===== src/rtl/fifo_rd_pkg.sv =====
// Shared types and helpers for the FIFO read-side packer.
package fifo_rd_pkg;

    typedef enum logic [1:0] {
        RUN     = 2'd0,
        FL_WAIT = 2'd1,
        FL_EMIT = 2'd2
    } state_t;

    localparam int MAX_PACK = 32;

    // Bit i set when lane i holds data, for a fill count of n lanes.
    function automatic logic [MAX_PACK-1:0] keep_mask(input int n);
        logic [MAX_PACK-1:0] m;
        m = '0;
        for (int i = 0; i < MAX_PACK; i++) begin
            if (i < n) m[i] = 1'b1;
        end
        return m;
    endfunction

endpackage


===== src/rtl/fifo_rd_packer.sv =====
// Drains the async FIFO read port and packs PACK entries per output word,
// with credit-based popping and a flush that emits a lane-masked partial word.
module fifo_rd_packer
    import fifo_rd_pkg::*;
#(
    parameter  int READ_WIDTH = 4,
    parameter  int PACK       = 2,
    parameter  int CNT_WIDTH  = 16,
    localparam int OUT_WIDTH  = READ_WIDTH * PACK
) (
    input  logic                  rd_clk,
    input  logic                  rst_n,
    input  logic                  empty,
    input  logic                  valid,
    input  logic [READ_WIDTH-1:0] dout,
    output logic                  rd_en,
    input  logic                  flush,
    output logic [OUT_WIDTH-1:0]  m_data,
    output logic [PACK-1:0]       m_keep,
    output logic                  m_valid,
    input  logic                  m_ready,
    output logic [CNT_WIDTH-1:0]  word_cnt,
    output logic                  busy
);

    localparam int LANE_W = $clog2(PACK + 1);
    localparam int OCC_W  = $clog2(3 * PACK + 2);

    state_t                state, state_nx;
    logic [LANE_W-1:0]     lane;
    logic                  infl;
    logic [OUT_WIDTH-1:0]  acc;

    logic [OCC_W-1:0]      occ;
    logic                  out_free;
    logic                  capture;
    logic                  complete;
    logic                  held;
    logic                  load_part;
    logic [OUT_WIDTH-1:0]  direct_word;
    logic [OUT_WIDTH-1:0]  part_word;
    logic [PACK-1:0]       part_keep;

    // Credit: accumulator lanes + in-flight entry + output word, capped at 2*PACK.
    assign occ      = OCC_W'(lane) + OCC_W'(infl) + (m_valid ? OCC_W'(PACK) : '0);
    assign rd_en    = !empty && (occ < OCC_W'(2 * PACK)) && (state == RUN);
    assign out_free = !m_valid || m_ready;
    // Gating on infl drops a stale valid left over from before a reset.
    assign capture  = valid && infl;
    assign complete = capture && (lane == LANE_W'(PACK - 1));
    assign held     = (lane == LANE_W'(PACK));
    assign load_part = (state == FL_EMIT) && (lane != '0) && !held && out_free;
    assign busy     = (lane != '0) || infl || (state != RUN);

    always_comb begin
        direct_word = acc;
        direct_word[(PACK-1)*READ_WIDTH +: READ_WIDTH] = dout;
        part_keep = PACK'(keep_mask(int'(lane)));
        part_word = '0;
        for (int i = 0; i < PACK; i++) begin
            if (part_keep[i]) part_word[i*READ_WIDTH +: READ_WIDTH] = acc[i*READ_WIDTH +: READ_WIDTH];
        end
    end

    always_comb begin
        state_nx = state;
        case (state)
            RUN:     if (flush) state_nx = FL_WAIT;
            FL_WAIT: if (!infl) state_nx = (lane == '0) ? RUN : FL_EMIT;
            // A held full word may have transferred on the way in; nothing left then.
            FL_EMIT: if ((lane == '0) || out_free) state_nx = RUN;
            default: state_nx = RUN;
        endcase
    end

    always_ff @(posedge rd_clk) begin
        if (!rst_n) begin
            state    <= RUN;
            lane     <= '0;
            infl     <= 1'b0;
            acc      <= '0;
            m_data   <= '0;
            m_keep   <= '0;
            m_valid  <= 1'b0;
            word_cnt <= '0;
        end else begin
            state <= state_nx;

            if (rd_en)      infl <= 1'b1;
            else if (valid) infl <= 1'b0;

            if (m_valid && m_ready) begin
                m_valid  <= 1'b0;
                word_cnt <= word_cnt + 1'b1;
            end

            // Accumulator -> output register transfer
            if (capture) begin
                if (complete && out_free) begin
                    m_data  <= direct_word;
                    m_keep  <= '1;
                    m_valid <= 1'b1;
                    lane    <= '0;
                end else begin
                    acc[int'(lane)*READ_WIDTH +: READ_WIDTH] <= dout;
                    lane <= lane + 1'b1;
                end
            end else if (held && out_free) begin
                m_data  <= acc;
                m_keep  <= '1;
                m_valid <= 1'b1;
                lane    <= '0;
            end else if (load_part) begin
                m_data  <= part_word;
                m_keep  <= part_keep;
                m_valid <= 1'b1;
                lane    <= '0;
            end
        end
    end

endmodule


===== config.mk =====
export PLATFORM = asap7
export DESIGN_NAME = fifo_rd_packer
export DESIGN_NICKNAME = d
export VERILOG_FILES = /design/src/rtl/fifo_rd_pkg.sv /design/src/rtl/fifo_rd_packer.sv
export SDC_FILE = /design/constraint.sdc
export NUM_CORES = 1
export LEC_CHECK = 0
export ABC_AREA = 1
export BUFFER_PORTS_ARGS = -buffer_cell BUFx2_ASAP7_75t_R
export CAP_MARGIN = 20
export CORE_UTILIZATION = 46
export CORNER = TC
export CTS_CLUSTER_SIZE = 10
export DETAILED_ROUTE_END_ITERATION = 8
export PLACE_DENSITY = 0.76
export SLEW_MARGIN = 20
export SYNTH_ARGS = -nofsm -noshare
export SYNTH_HDL_FRONTEND = slang
export SYNTH_SLANG_ARGS = --single-unit

===== constraint.sdc =====
# times in ps, capacitances in fF
create_clock -name rd_clk -period 270 [get_ports rd_clk]
set_input_delay 27 -clock rd_clk [delete_from_list [all_inputs] [get_ports rd_clk]]
set_output_delay 27 -clock rd_clk [all_outputs]
set_load 1 [all_outputs]

==> out/summary.json, run 1 <==
{
  "status": "completed",
  "place.detailed.hpwl_um": 432,
  "clkTransAtPathRegs_ps": 39,
  "drtPass1Iterations": 2,
  "routed_wirelength_um": 557,
  "syn_area_per_cell_um2": 0.119,
  "antenna_cells_inserted": 0,
  "synth_warnings": 1,
  "seqCellArea_um2": 11.7,
  "grt_max_degree": 28,
  "cts_inserted_buffers": 5,
  "report.final.slew_viol_count": 0,
  "synth_seq_area_share_pct": 35.2,
  "post_drt_via_cell_ratio": 5.71,
  "clk_path_buf_depth": 2,
  "htree_num_levels": 2,
  "max_slew.worst_pin.slew_ps": 120,
  "pwr_density_cell_nw_per_um2": 9200,
  "timing.critical_path.fanout_max": 4,
  "portion_of_synthesized_cell_area_occupied_by_the_leading_cell_type_pct": 35.2,
  "worst_path_max_delay_cell": "DFFHQNx1_ASAP7_75t_R",
  "die_w_um": 10.5,
  "fillerInstances": 408,
  "worst-r2r-setup-slack_ps": 13,
  "first_global_vias": 2211,
  "globalplace.congestion": 0.524,
  "multi_input_comb_area_um2": 18.6,
  "area.growth.synth_to_final_pct": 19.9,
  "sequentialPowerShare_pct": 51.8,
  "wire_length_on_m2_um": 239,
  "cp_data_arrival_time_ps": 237,
  "final-hold-violation-count": 0,
  "fmaxAchievable_mhz": 3790,
  "vias": 2294,
  "final_nets": 349,
  "max_stage_delay_ps": 66,
  "core_area_um2": 70.5,
  "finalCritPeriodShare_pct": 97.7,
  "finalSetupViolations": 0,
  "ios": 39,
  "synth.cell_area_um2": 33.2,
  "leading_area_contributor_after_synthesis": "DFFHQNx1_ASAP7_75t_R",
  "drt_first_iter_violations": 24,
  "power_report.internal_total_mw": 0.259,
  "max-vdd-ir-drop_v": 0.00239,
  "p_leak_nw": 35.5,
  "route.m3.wl_um": 260,
  "die_area_um2": 110,
  "buffer_ports.inserted": 38,
  "antenna_violating_nets_post_route": 0,
  "end_kind": "output pin",
  "die_y_um": 10.5,
  "clk_latency_ps": 55,
  "power_frac_comb_pct": 21.1,
  "cap_viol_max_count": 0,
  "synth_nets": 288,
  "floorplan.rows": 31,
  "finalCriticalPeriod_ps": 264,
  "detailroute.wirelength.m4_um": 35,
  "postSynthRegisterBits": 40,
  "grt_first_pass_wirelength_um": 951,
  "detailed_place.area_um2": 38.1,
  "drive_above_1_share_pct": 31.2,
  "starting_density_of_the_core_pct": 47.0,
  "rsz0062_at_grt": "true",
  "crit_path_cell_trace": "NAND2x1 > NOR2x1 > INVx1 > AO21x1 > AO21x1 > INVx1 > BUFx3",
  "finalPower_mw": 0.366,
  "p_clk_share_pct": 27.1,
  "wire_per_inst_um": 1.39,
  "worst-endpoint-required_ps": 243,
  "gr-usage-all-layers_pct": 6.55,
  "switching_share_pct": 29.3,
  "finalClockSkew_ps": 5.09,
  "netlist_instances": 278,
  "route.detailed.drc": 0,
  "timing.critical_path.from_type": "flop",
  "clock_tree_from_tritoncts": "built",
  "slew-limit-headroom_pct": 62.6,
  "criticalPathCategory": "flop to output pin",
  "yosys-top-cells-area": "DFFHQNx1_ASAP7_75t_R (35%), NOR2x1_ASAP7_75t_R (11%), NAND2x1_ASAP7_75t_R (9.8%)",
  "cts_root_buffer": "BUFx2_ASAP7_75t_R",
  "gr-total-overflow": 0,
  "cts_num_sinks": 40,
  "fin_area_um2": 39.8,
  "switchingPower_mw": 0.107,
  "synth.lib_cells_used.distinct": 26,
  "hold_path.class": "input pin to flop"
}
area by class of cell:
class | instances | area share, %
multi-input cells | 182 | 46.7
flip-flops and latches | 40 | 29.3
repair buffers | 62 | 12.1
inverters | 48 | 5.50
well taps | 62 | 4.55
clock buffers | 7 | 1.61
clock inverters | 1 | 0.183
sequential cells by signal, summed over array words and instances (netlist names):
| name | cells |
|---|---|
| state | 2 |
| lane | 2 |
| m_valid | 1 |
| m_keep | 2 |
| infl | 1 |
| word_cnt | 16 |
| acc | 8 |
| m_data | 8 |
cells in the final DEF, fill, tap and decap left out, drive strengths merged:
master,n
AOI221,1
OAI21,7
AO21,21
DFFHQN,40
BUF,69
NAND2,40
AND2,5
NAND3,2
OR3,4
INV,49
OA21,11
OA211,2
AND3,10
NOR2,49
OR4,2
AOI211,2
AOI21,25
NOR3,1
routing by layer:
| metal | up-vias | global-route usage, % | part of all wire, % |
|---|---|---|---|
| M7 | - | 0 | 0 |
| M5 | 0 | 2.52 | 3.9 |
| M2 | 1192 | 14.6 | 43 |
| M6 | 0 | 0 | 0 |
| M1 | 993 | - | - |
| M3 | 82 | 12.9 | 47 |
| M4 | 27 | 2.02 | 6.3 |
Yosys cell counts:
library cell / n
AND2x2_ASAP7_75t_R: 4
AND2x4_ASAP7_75t_R: 1
AND3x1_ASAP7_75t_R: 10
AO21x1_ASAP7_75t_R: 21
AOI211x1_ASAP7_75t_R: 2
AOI21x1_ASAP7_75t_R: 25
AOI221x1_ASAP7_75t_R: 1
BUFx2_ASAP7_75t_R: 4
BUFx3_ASAP7_75t_R: 2
BUFx6f_ASAP7_75t_R: 2
DFFHQNx1_ASAP7_75t_R: 40
INVx1_ASAP7_75t_R: 44
INVx2_ASAP7_75t_R: 3
INVx3_ASAP7_75t_R: 1
NAND2x1_ASAP7_75t_R: 37
NAND2x2_ASAP7_75t_R: 3
NAND3x1_ASAP7_75t_R: 1
NAND3x2_ASAP7_75t_R: 1
NOR2x1_ASAP7_75t_R: 41
NOR2x2_ASAP7_75t_R: 8
NOR3x2_ASAP7_75t_R: 1
OA211x2_ASAP7_75t_R: 2
OA21x2_ASAP7_75t_R: 11
OAI21x1_ASAP7_75t_R: 7
OR3x1_ASAP7_75t_R: 4
OR4x1_ASAP7_75t_R: 2
power groups by stage:
stage	Combinational, mW	Sequential, mW	Clock (mW)
floorplan	0.0549	0.199	0
global placement	0.0701	0.199	0
detailed placement	0.0704	0.199	0
CTS	0.0774	0.190	0.0999
global route	0.0813	0.190	0.104
finish	0.0772	0.190	0.0991
cells by family after synthesis:
logic type / after synthesis / synth area share, %
and+or+nand+nor: 113 / 33.5
AOI/OAI and AO/OA: 69 / 22.5
buffers and inverters: 56 / 8.84
DFF: 40 / 35.2
worst paths after layout:
| kind | from | to | cells after the start |
|---|---|---|---|
| worst min register to register | m_keep[1] | m_keep[1] | 1 |
| worst max-delay path | state[1] | rd_en | 7 |
| worst min-delay path | dout[2] | acc[6] | 3 |
| worst max register to register | lane[1] | m_data[4] | 8 |
metrics by stage:
stage	utilization [%]	setup slack [ps]	TNS, ps	hold slack, ps	instances
finish	56.4	6.18	0	5.69	402
global route	56.4	-6.02	-6.02	2.82	402
CTS	56.3	2.43	0	0.643	401
detailed placement	54.1	17.9	0	55.9	383
global placement	54.1	22.4	0	55.7	383
floorplan	-	34.8	0	37.8	278
critical path: cells and delay by family (launching register included):
kind,cells,cell delay (ps)
and+or+nand+nor,2,34
DFF,1,66
buffers and inverters,3,36
AOI/OAI and AO/OA,2,46
timing repair:
action / CTS / global route
pin swaps: 0 / 1
hold buffers: 4 / 1
endpoints found under the hold margin: 4 / 1
setup buffers: 6 / 0
endpoints found under the setup margin: 1 / 1
gates resized for setup: 1 / 1
(Power assumes the default switching activity.)
==> run 2, diff against run 1 <==
Settings changed: BUFFER_PORTS_ARGS -buffer_cell BUFx2_ASAP7_75t_R to -buffer_cell BUFx3_ASAP7_75t_R.
==> run 2 against run 1 <==
Compared with the run above: first-iteration DRC count is 4.2% higher; register-to-register slack better by 2 ps; flip-flop and latch count stayed put; non-clock buffer count is 2 higher; worst hold slack is essentially flat; clock skew is 0.27 ps lower; global-route usage rose by 0.12 points; fmax decreased by 0.96%; power increased by 5.3%; critical path type unchanged.
==> out/summary.json, run 2 (synthesis gave the netlist of run 1 again) <==
{
  "status": "completed",
  "clkTransAtPathRegs_ps": 38,
  "fmaxAchievable_mhz": 3750,
  "die_y_um": 10.5,
  "end_kind": "output pin",
  "max_stage_delay_ps": 66,
  "worst_path_max_delay_cell": "DFFHQNx1_ASAP7_75t_R",
  "largest_registers": "word_cnt: 16 flops, acc: 8 flops, m_data: 8 flops",
  "largest_register_ffs": 16,
  "cts_inserted_buffers": 5,
  "finalPower_mw": 0.385,
  "sequentialPowerShare_pct": 49.2,
  "starting_density_of_the_core_pct": 47.0,
  "switching_share_pct": 27.6,
  "mostFrequentLayoutCell": "BUFx3_ASAP7_75t_R",
  "clk_latency_ps": 54,
  "drive_above_1_share_pct": 31.6,
  "post_drt_via_cell_ratio": 5.82,
  "p_leak_nw": 38.0,
  "vias": 2353,
  "cts_num_sinks": 40,
  "tns_ps": 0,
  "final-hold-violation-count": 0,
  "finalSetupViolations": 0,
  "hold_path.class": "input pin to flop",
  "wire_per_inst_um": 1.39,
  "worst-endpoint-required_ps": 243,
  "cap_viol_max_count": 0,
  "place.detailed.hpwl_um": 443,
  "clock_tree_from_tritoncts": "built",
  "antenna_violating_nets_post_route": 0,
  "layout_common_cells": "BUFx3_ASAP7_75t_R (57), INVx1_ASAP7_75t_R (43), NOR2x1_ASAP7_75t_R (41), DFFHQNx1_ASAP7_75t_R (40), NAND2x1_ASAP7_75t_R (37)",
  "area.growth.synth_to_final_pct": 22.5,
  "ios": 39,
  "timing.critical_path.from_type": "flop",
  "report.final.slew_viol_count": 0,
  "rsz0062_at_grt": "true",
  "timing.critical_path.fanout_max": 4,
  "cts_root_buffer": "BUFx2_ASAP7_75t_R",
  "power_report.internal_total_mw": 0.279,
  "criticalPathCategory": "flop to output pin",
  "gr-usage-all-layers_pct": 6.66,
  "routed_wirelength_um": 563,
  "die_area_um2": 110,
  "pwr_density_cell_nw_per_um2": 9490,
  "grt_first_pass_wirelength_um": 978,
  "htree_num_levels": 2,
  "buffer_ports.inserted": 38,
  "finalCritPeriodShare_pct": 98.7,
  "final_core_util_pct": 57.6,
  "globalplace.congestion": 0.514,
  "p_clk_share_pct": 29.8,
  "route.detailed.drc": 0,
  "max-vdd-ir-drop_v": 0.00252,
  "antenna_cells_inserted": 0,
  "power_frac_comb_pct": 21.0,
  "clk_path_buf_depth": 2,
  "slew-limit-headroom_pct": 72.6,
  "regMostFlops": "word_cnt",
  "finalClockSkew_ps": 4.83,
  "cp_data_arrival_time_ps": 239,
  "finalCriticalPeriod_ps": 266,
  "timing.critical_path.max_delay_family": "flip-flops",
  "critical_path.n_buffers_inverters": 3,
  "drt_first_iter_violations": 25,
  "final_nets": 351,
  "core_area_um2": 70.5,
  "crit_path_cell_trace": "NAND2x1 > NOR2x1 > INVx1 > AO21x1 > AO21x1 > INVx1 > BUFx3",
  "gr-total-overflow": 0,
  "fillerInstances": 420,
  "switchingPower_mw": 0.106,
  "drtPass1Iterations": 2,
  "grt_max_degree": 21,
  "first_global_vias": 2353,
  "floorplan.rows": 31,
  "die_w_um": 10.5,
  "max_slew.worst_pin.slew_ps": 87.6
}
[run 2: timing repair]
action | in CTS | in global routing
hold buffers | 5 | 2
hold endpoints to repair | 5 | 2
cloned | 0 | 0
setup buffers | 5 | 1
setup endpoints to repair | 1 | 1
pin swaps | 0 | 2
resized for setup | 1 | 0
[run 2: worst register-to-register path, delay by kind of cell, from the launching register on]
family | cells | stage delay, ps
flip-flops | 1 | 61
AO/OA/AOI/OAI | 1 | 22
buffers and inverters | 2 | 61
AND/OR/NAND/NOR | 5 | 97
[run 2: per-layer routing]
| layer | wire, um | vias up | share of wire [%] | track usage [%] |
|---|---|---|---|---|
| M7 | 0 | - | 0 | 0 |
| M6 | 0 | 0 | 0 | 0 |
| M5 | 22 | 0 | 3.9 | 2.37 |
| M4 | 42 | 26 | 7.5 | 1.91 |
| M3 | 260 | 93 | 46 | 12.8 |
| M2 | 238 | 1237 | 42 | 15.5 |
| M1 | - | 997 | - | - |
[run 2: layout make-up]
type,instances,area (um^2),share of cell area [%]
multi-input cells,182,18.6,45.7
clock buffers,8,0.889,2.19
inverters,48,2.19,5.38
flip-flops and latches,40,11.7,28.7
repair buffers,64,5.50,13.5
well taps,62,1.81,4.45
[run 2: final timing paths]
kind | start | to | slack, ps | cells past startpoint
setup / recovery | state[1] | rd_en | 4 | 7
hold / removal | dout[0] | acc[4] | 6 | 3
setup reg to reg | lane[1] | m_data[3] | 15 | 8
hold reg to reg | m_keep[1] | m_keep[1] | 62 | 1
[run 2: power groups by stage]
| stage | Sequential, mW | Combinational (mW) | Clock, mW |
|---|---|---|---|
| after floorplan | 0.199 | 0.0549 | 0 |
| after global placement | 0.199 | 0.0732 | 0 |
| after detailed placement | 0.199 | 0.0738 | 0 |
| after CTS | 0.190 | 0.0799 | 0.117 |
| after global routing | 0.190 | 0.0852 | 0.122 |
| final | 0.190 | 0.0809 | 0.115 |
[run 2: through the flow]
stage | cells | hold WS, ps | cell area [um^2] | setup WS (ps)
2_1_floorplan | 278 | 37.8 | 33.2 | 34.8
3_3_place_gp | 383 | 54.3 | 38.7 | 21.1
3_5_place_dp | 383 | 54.4 | 38.7 | 15.3
4_1_cts | 401 | 0.885 | 40.4 | 1.38
5_1_grt | 404 | 2.31 | 40.6 | -9.78
6_report | 404 | 5.70 | 40.6 | 3.63
==> run 3, diff against run 2 <==
Settings changed: CORE_UTILIZATION 46 to 55, PLACE_DENSITY 0.76 to 0.87, SKIP_LAST_GASP set to 1.
==> run 3 against run 2 <==
Compared with the run above: critical path depth did not move; final cell count fell by 0.50%; clock skew rose by 1.3 ps; first-iteration DRC count rose by 88%; sequential share of layout area barely moved; utilization rose by 12 points; cell area fell by 0.14%; non-clock buffer count rose by 4; via count rose by 1.1%; sequential power barely moved; combinational power rose by 5.6%; clock power fell by 18%; critical path type unchanged; largest cell class unchanged; largest power group unchanged.
==> out/summary.json, run 3 (synthesis gave the netlist of run 1 again) <==
{
  "htree_num_levels": 2,
  "fin_area_um2": 40.6,
  "gr-total-overflow": 0,
  "final-hold-violation-count": 0,
  "finalSetupViolations": 0,
  "routed_wirelength_um": 567,
  "final_core_util_pct": 69.5,
  "hold_path.class": "input pin to flop",
  "drtPass1Iterations": 2,
  "first_global_vias": 2222,
  "detailroute.wirelength.m4_um": 41,
  "place.detailed.hpwl_um": 439,
  "wire_length_on_m2_um": 235,
  "area.growth.synth_to_final_pct": 22.3,
  "post_drt_via_cell_ratio": 5.92,
  "detailed_place.area_um2": 38.4,
  "max_slew.worst_pin.slew_ps": 86.7,
  "final_nets": 355,
  "antenna_cells_inserted": 0,
  "clkTransAtPathRegs_ps": 40,
  "timing.critical_path.from_type": "flop",
  "grt_first_pass_wirelength_um": 953,
  "die_y_um": 9.77,
  "timing.critical_path.fanout_max": 4,
  "regMostFlops": "word_cnt",
  "rsz0062_at_grt": "true",
  "cap_viol_max_count": 0,
  "criticalPathCategory": "flop to output pin",
  "cts_root_buffer": "BUFx2_ASAP7_75t_R",
  "largest_register_ffs": 16,
  "worst-endpoint-required_ps": 243,
  "drive_above_1_share_pct": 32.4,
  "grt_max_degree": 21,
  "clock_tree_from_tritoncts": "built",
  "finalClockSkew_ps": 6.13,
  "clk_latency_ps": 56,
  "route.m3.wl_um": 269,
  "worstSetupStartpoint": "state[1]",
  "ios": 39,
  "core_area_um2": 58.4,
  "buffer_ports.inserted": 38,
  "vias": 2380,
  "worst-r2r-setup-slack_ps": 13,
  "globalplace.congestion": 0.516,
  "clk_path_buf_depth": 2,
  "die_w_um": 9.77,
  "finalCritPeriodShare_pct": 98.9,
  "gr-usage-all-layers_pct": 7.55,
  "report.final.slew_viol_count": 0,
  "crit_end": "rd_en",
  "cts_inserted_buffers": 5,
  "route.detailed.drc": 0,
  "slew-limit-headroom_pct": 72.9,
  "largest_registers": "word_cnt: 16 flops, acc: 8 flops, m_data: 8 flops",
  "drt_first_iter_violations": 47,
  "reg2regPathDepth": 8,
  "p_leak_nw": 38.1,
  "timing.hold.ws_ps": 2.63,
  "max-vdd-ir-drop_v": 0.00268,
  "regToRegStartpoint": "m_valid",
  "finalCriticalPeriod_ps": 267,
  "floorplan.rows": 28,
  "worst_r2r_endpoint": "m_data[7]",
  "status": "completed",
  "cp_data_arrival_time_ps": 240,
  "fmaxAchievable_mhz": 3740,
  "layout_common_cells": "BUFx3_ASAP7_75t_R (60), INVx1_ASAP7_75t_R (43), NOR2x1_ASAP7_75t_R (41), DFFHQNx1_ASAP7_75t_R (40), NAND2x1_ASAP7_75t_R (37)",
  "antenna_violating_nets_post_route": 0,
  "cts_num_sinks": 40,
  "pwr_density_cell_nw_per_um2": 9100,
  "end_kind": "output pin",
  "wire_per_inst_um": 1.41,
  "starting_density_of_the_core_pct": 56.8,
  "die_area_um2": 95.4,
  "mostFrequentLayoutCell": "BUFx3_ASAP7_75t_R"
}
[run 3: changes by cell type in the layout (fill, tap and decap cells not counted)]
cell                delta
BUFx3_ASAP7_75t_R      +3
BUFx10_ASAP7_75t_R     -2
INVx3_ASAP7_75t_R      +1
BUFx2_ASAP7_75t_R      +1
BUFx4f_ASAP7_75t_R     +1
[run 3: repair_timing]
action | CTS | global route
hold buffers | 7 | 1
setup endpoints to repair | 1 | 3
pin swaps | 1 | 3
hold endpoints to repair | 12 | 1
resized for setup | 0 | 1
setup buffers | 3 | 7
[run 3: through the flow]
stage	std cells	setup TNS (ps)	setup WS, ps	total power [mW]
5_1_grt	402	-6.80	-6.80	0.379
4_1_cts	394	-5.56	-5.56	0.363
3_5_place_dp	376	0	9.48	0.273
6_report	402	0	2.89	0.369
2_1_floorplan	278	0	34.8	0.254
3_3_place_gp	376	0	17.9	0.272
[run 3: worst min-delay path by stage]
stage | slack [ps] | startpoint | depth (start not counted) | to
global route | 0.3 | dout[0] | 3 | acc[4]
CTS | 3 | dout[3] | 3 | acc[7]
global placement | 54 | dout[3] | 2 | acc[7]
detailed placement | 54 | dout[3] | 2 | acc[7]
floorplan | 38 | dout[0] | 1 | acc[4]
finish | 3 | dout[0] | 3 | acc[4]
[run 3: per-layer routing]
metal  GRT usage (%)  share of wire (%)
M2              17.2                 41
M3              14.4                 47
M4              2.02                7.2
M5              3.30                3.7
M6                 0                  0
M7                 0                  0
[run 3: power by group]
group	total, mW	leakage (nW)	internal [mW]	switching [mW]
Combinational	0.0854	28.5	0.0401	0.0453
Clock	0.0941	0.691	0.0338	0.0603
Sequential	0.190	8.82	0.186	0.00400
[run 3: area by class of cell]
type | instances | area [um^2]
fillers | 314 | 17.8
repair buffers | 68 | 5.83
clock inverters | 1 | 0.0729
inverters | 48 | 2.19
multi-input cells | 182 | 18.6
well taps | 56 | 1.63
clock buffers | 7 | 0.598
flip-flops and latches | 40 | 11.7
[run 3: critical path, stage by stage, from the launching register on]
cell	delay (ps)
DFFHQNx1_ASAP7_75t_R	66
NAND2x1_ASAP7_75t_R	23
NOR2x1_ASAP7_75t_R	15
INVx1_ASAP7_75t_R	8
AO21x1_ASAP7_75t_R	21
AO21x1_ASAP7_75t_R	25
INVx1_ASAP7_75t_R	10
BUFx3_ASAP7_75t_R	17
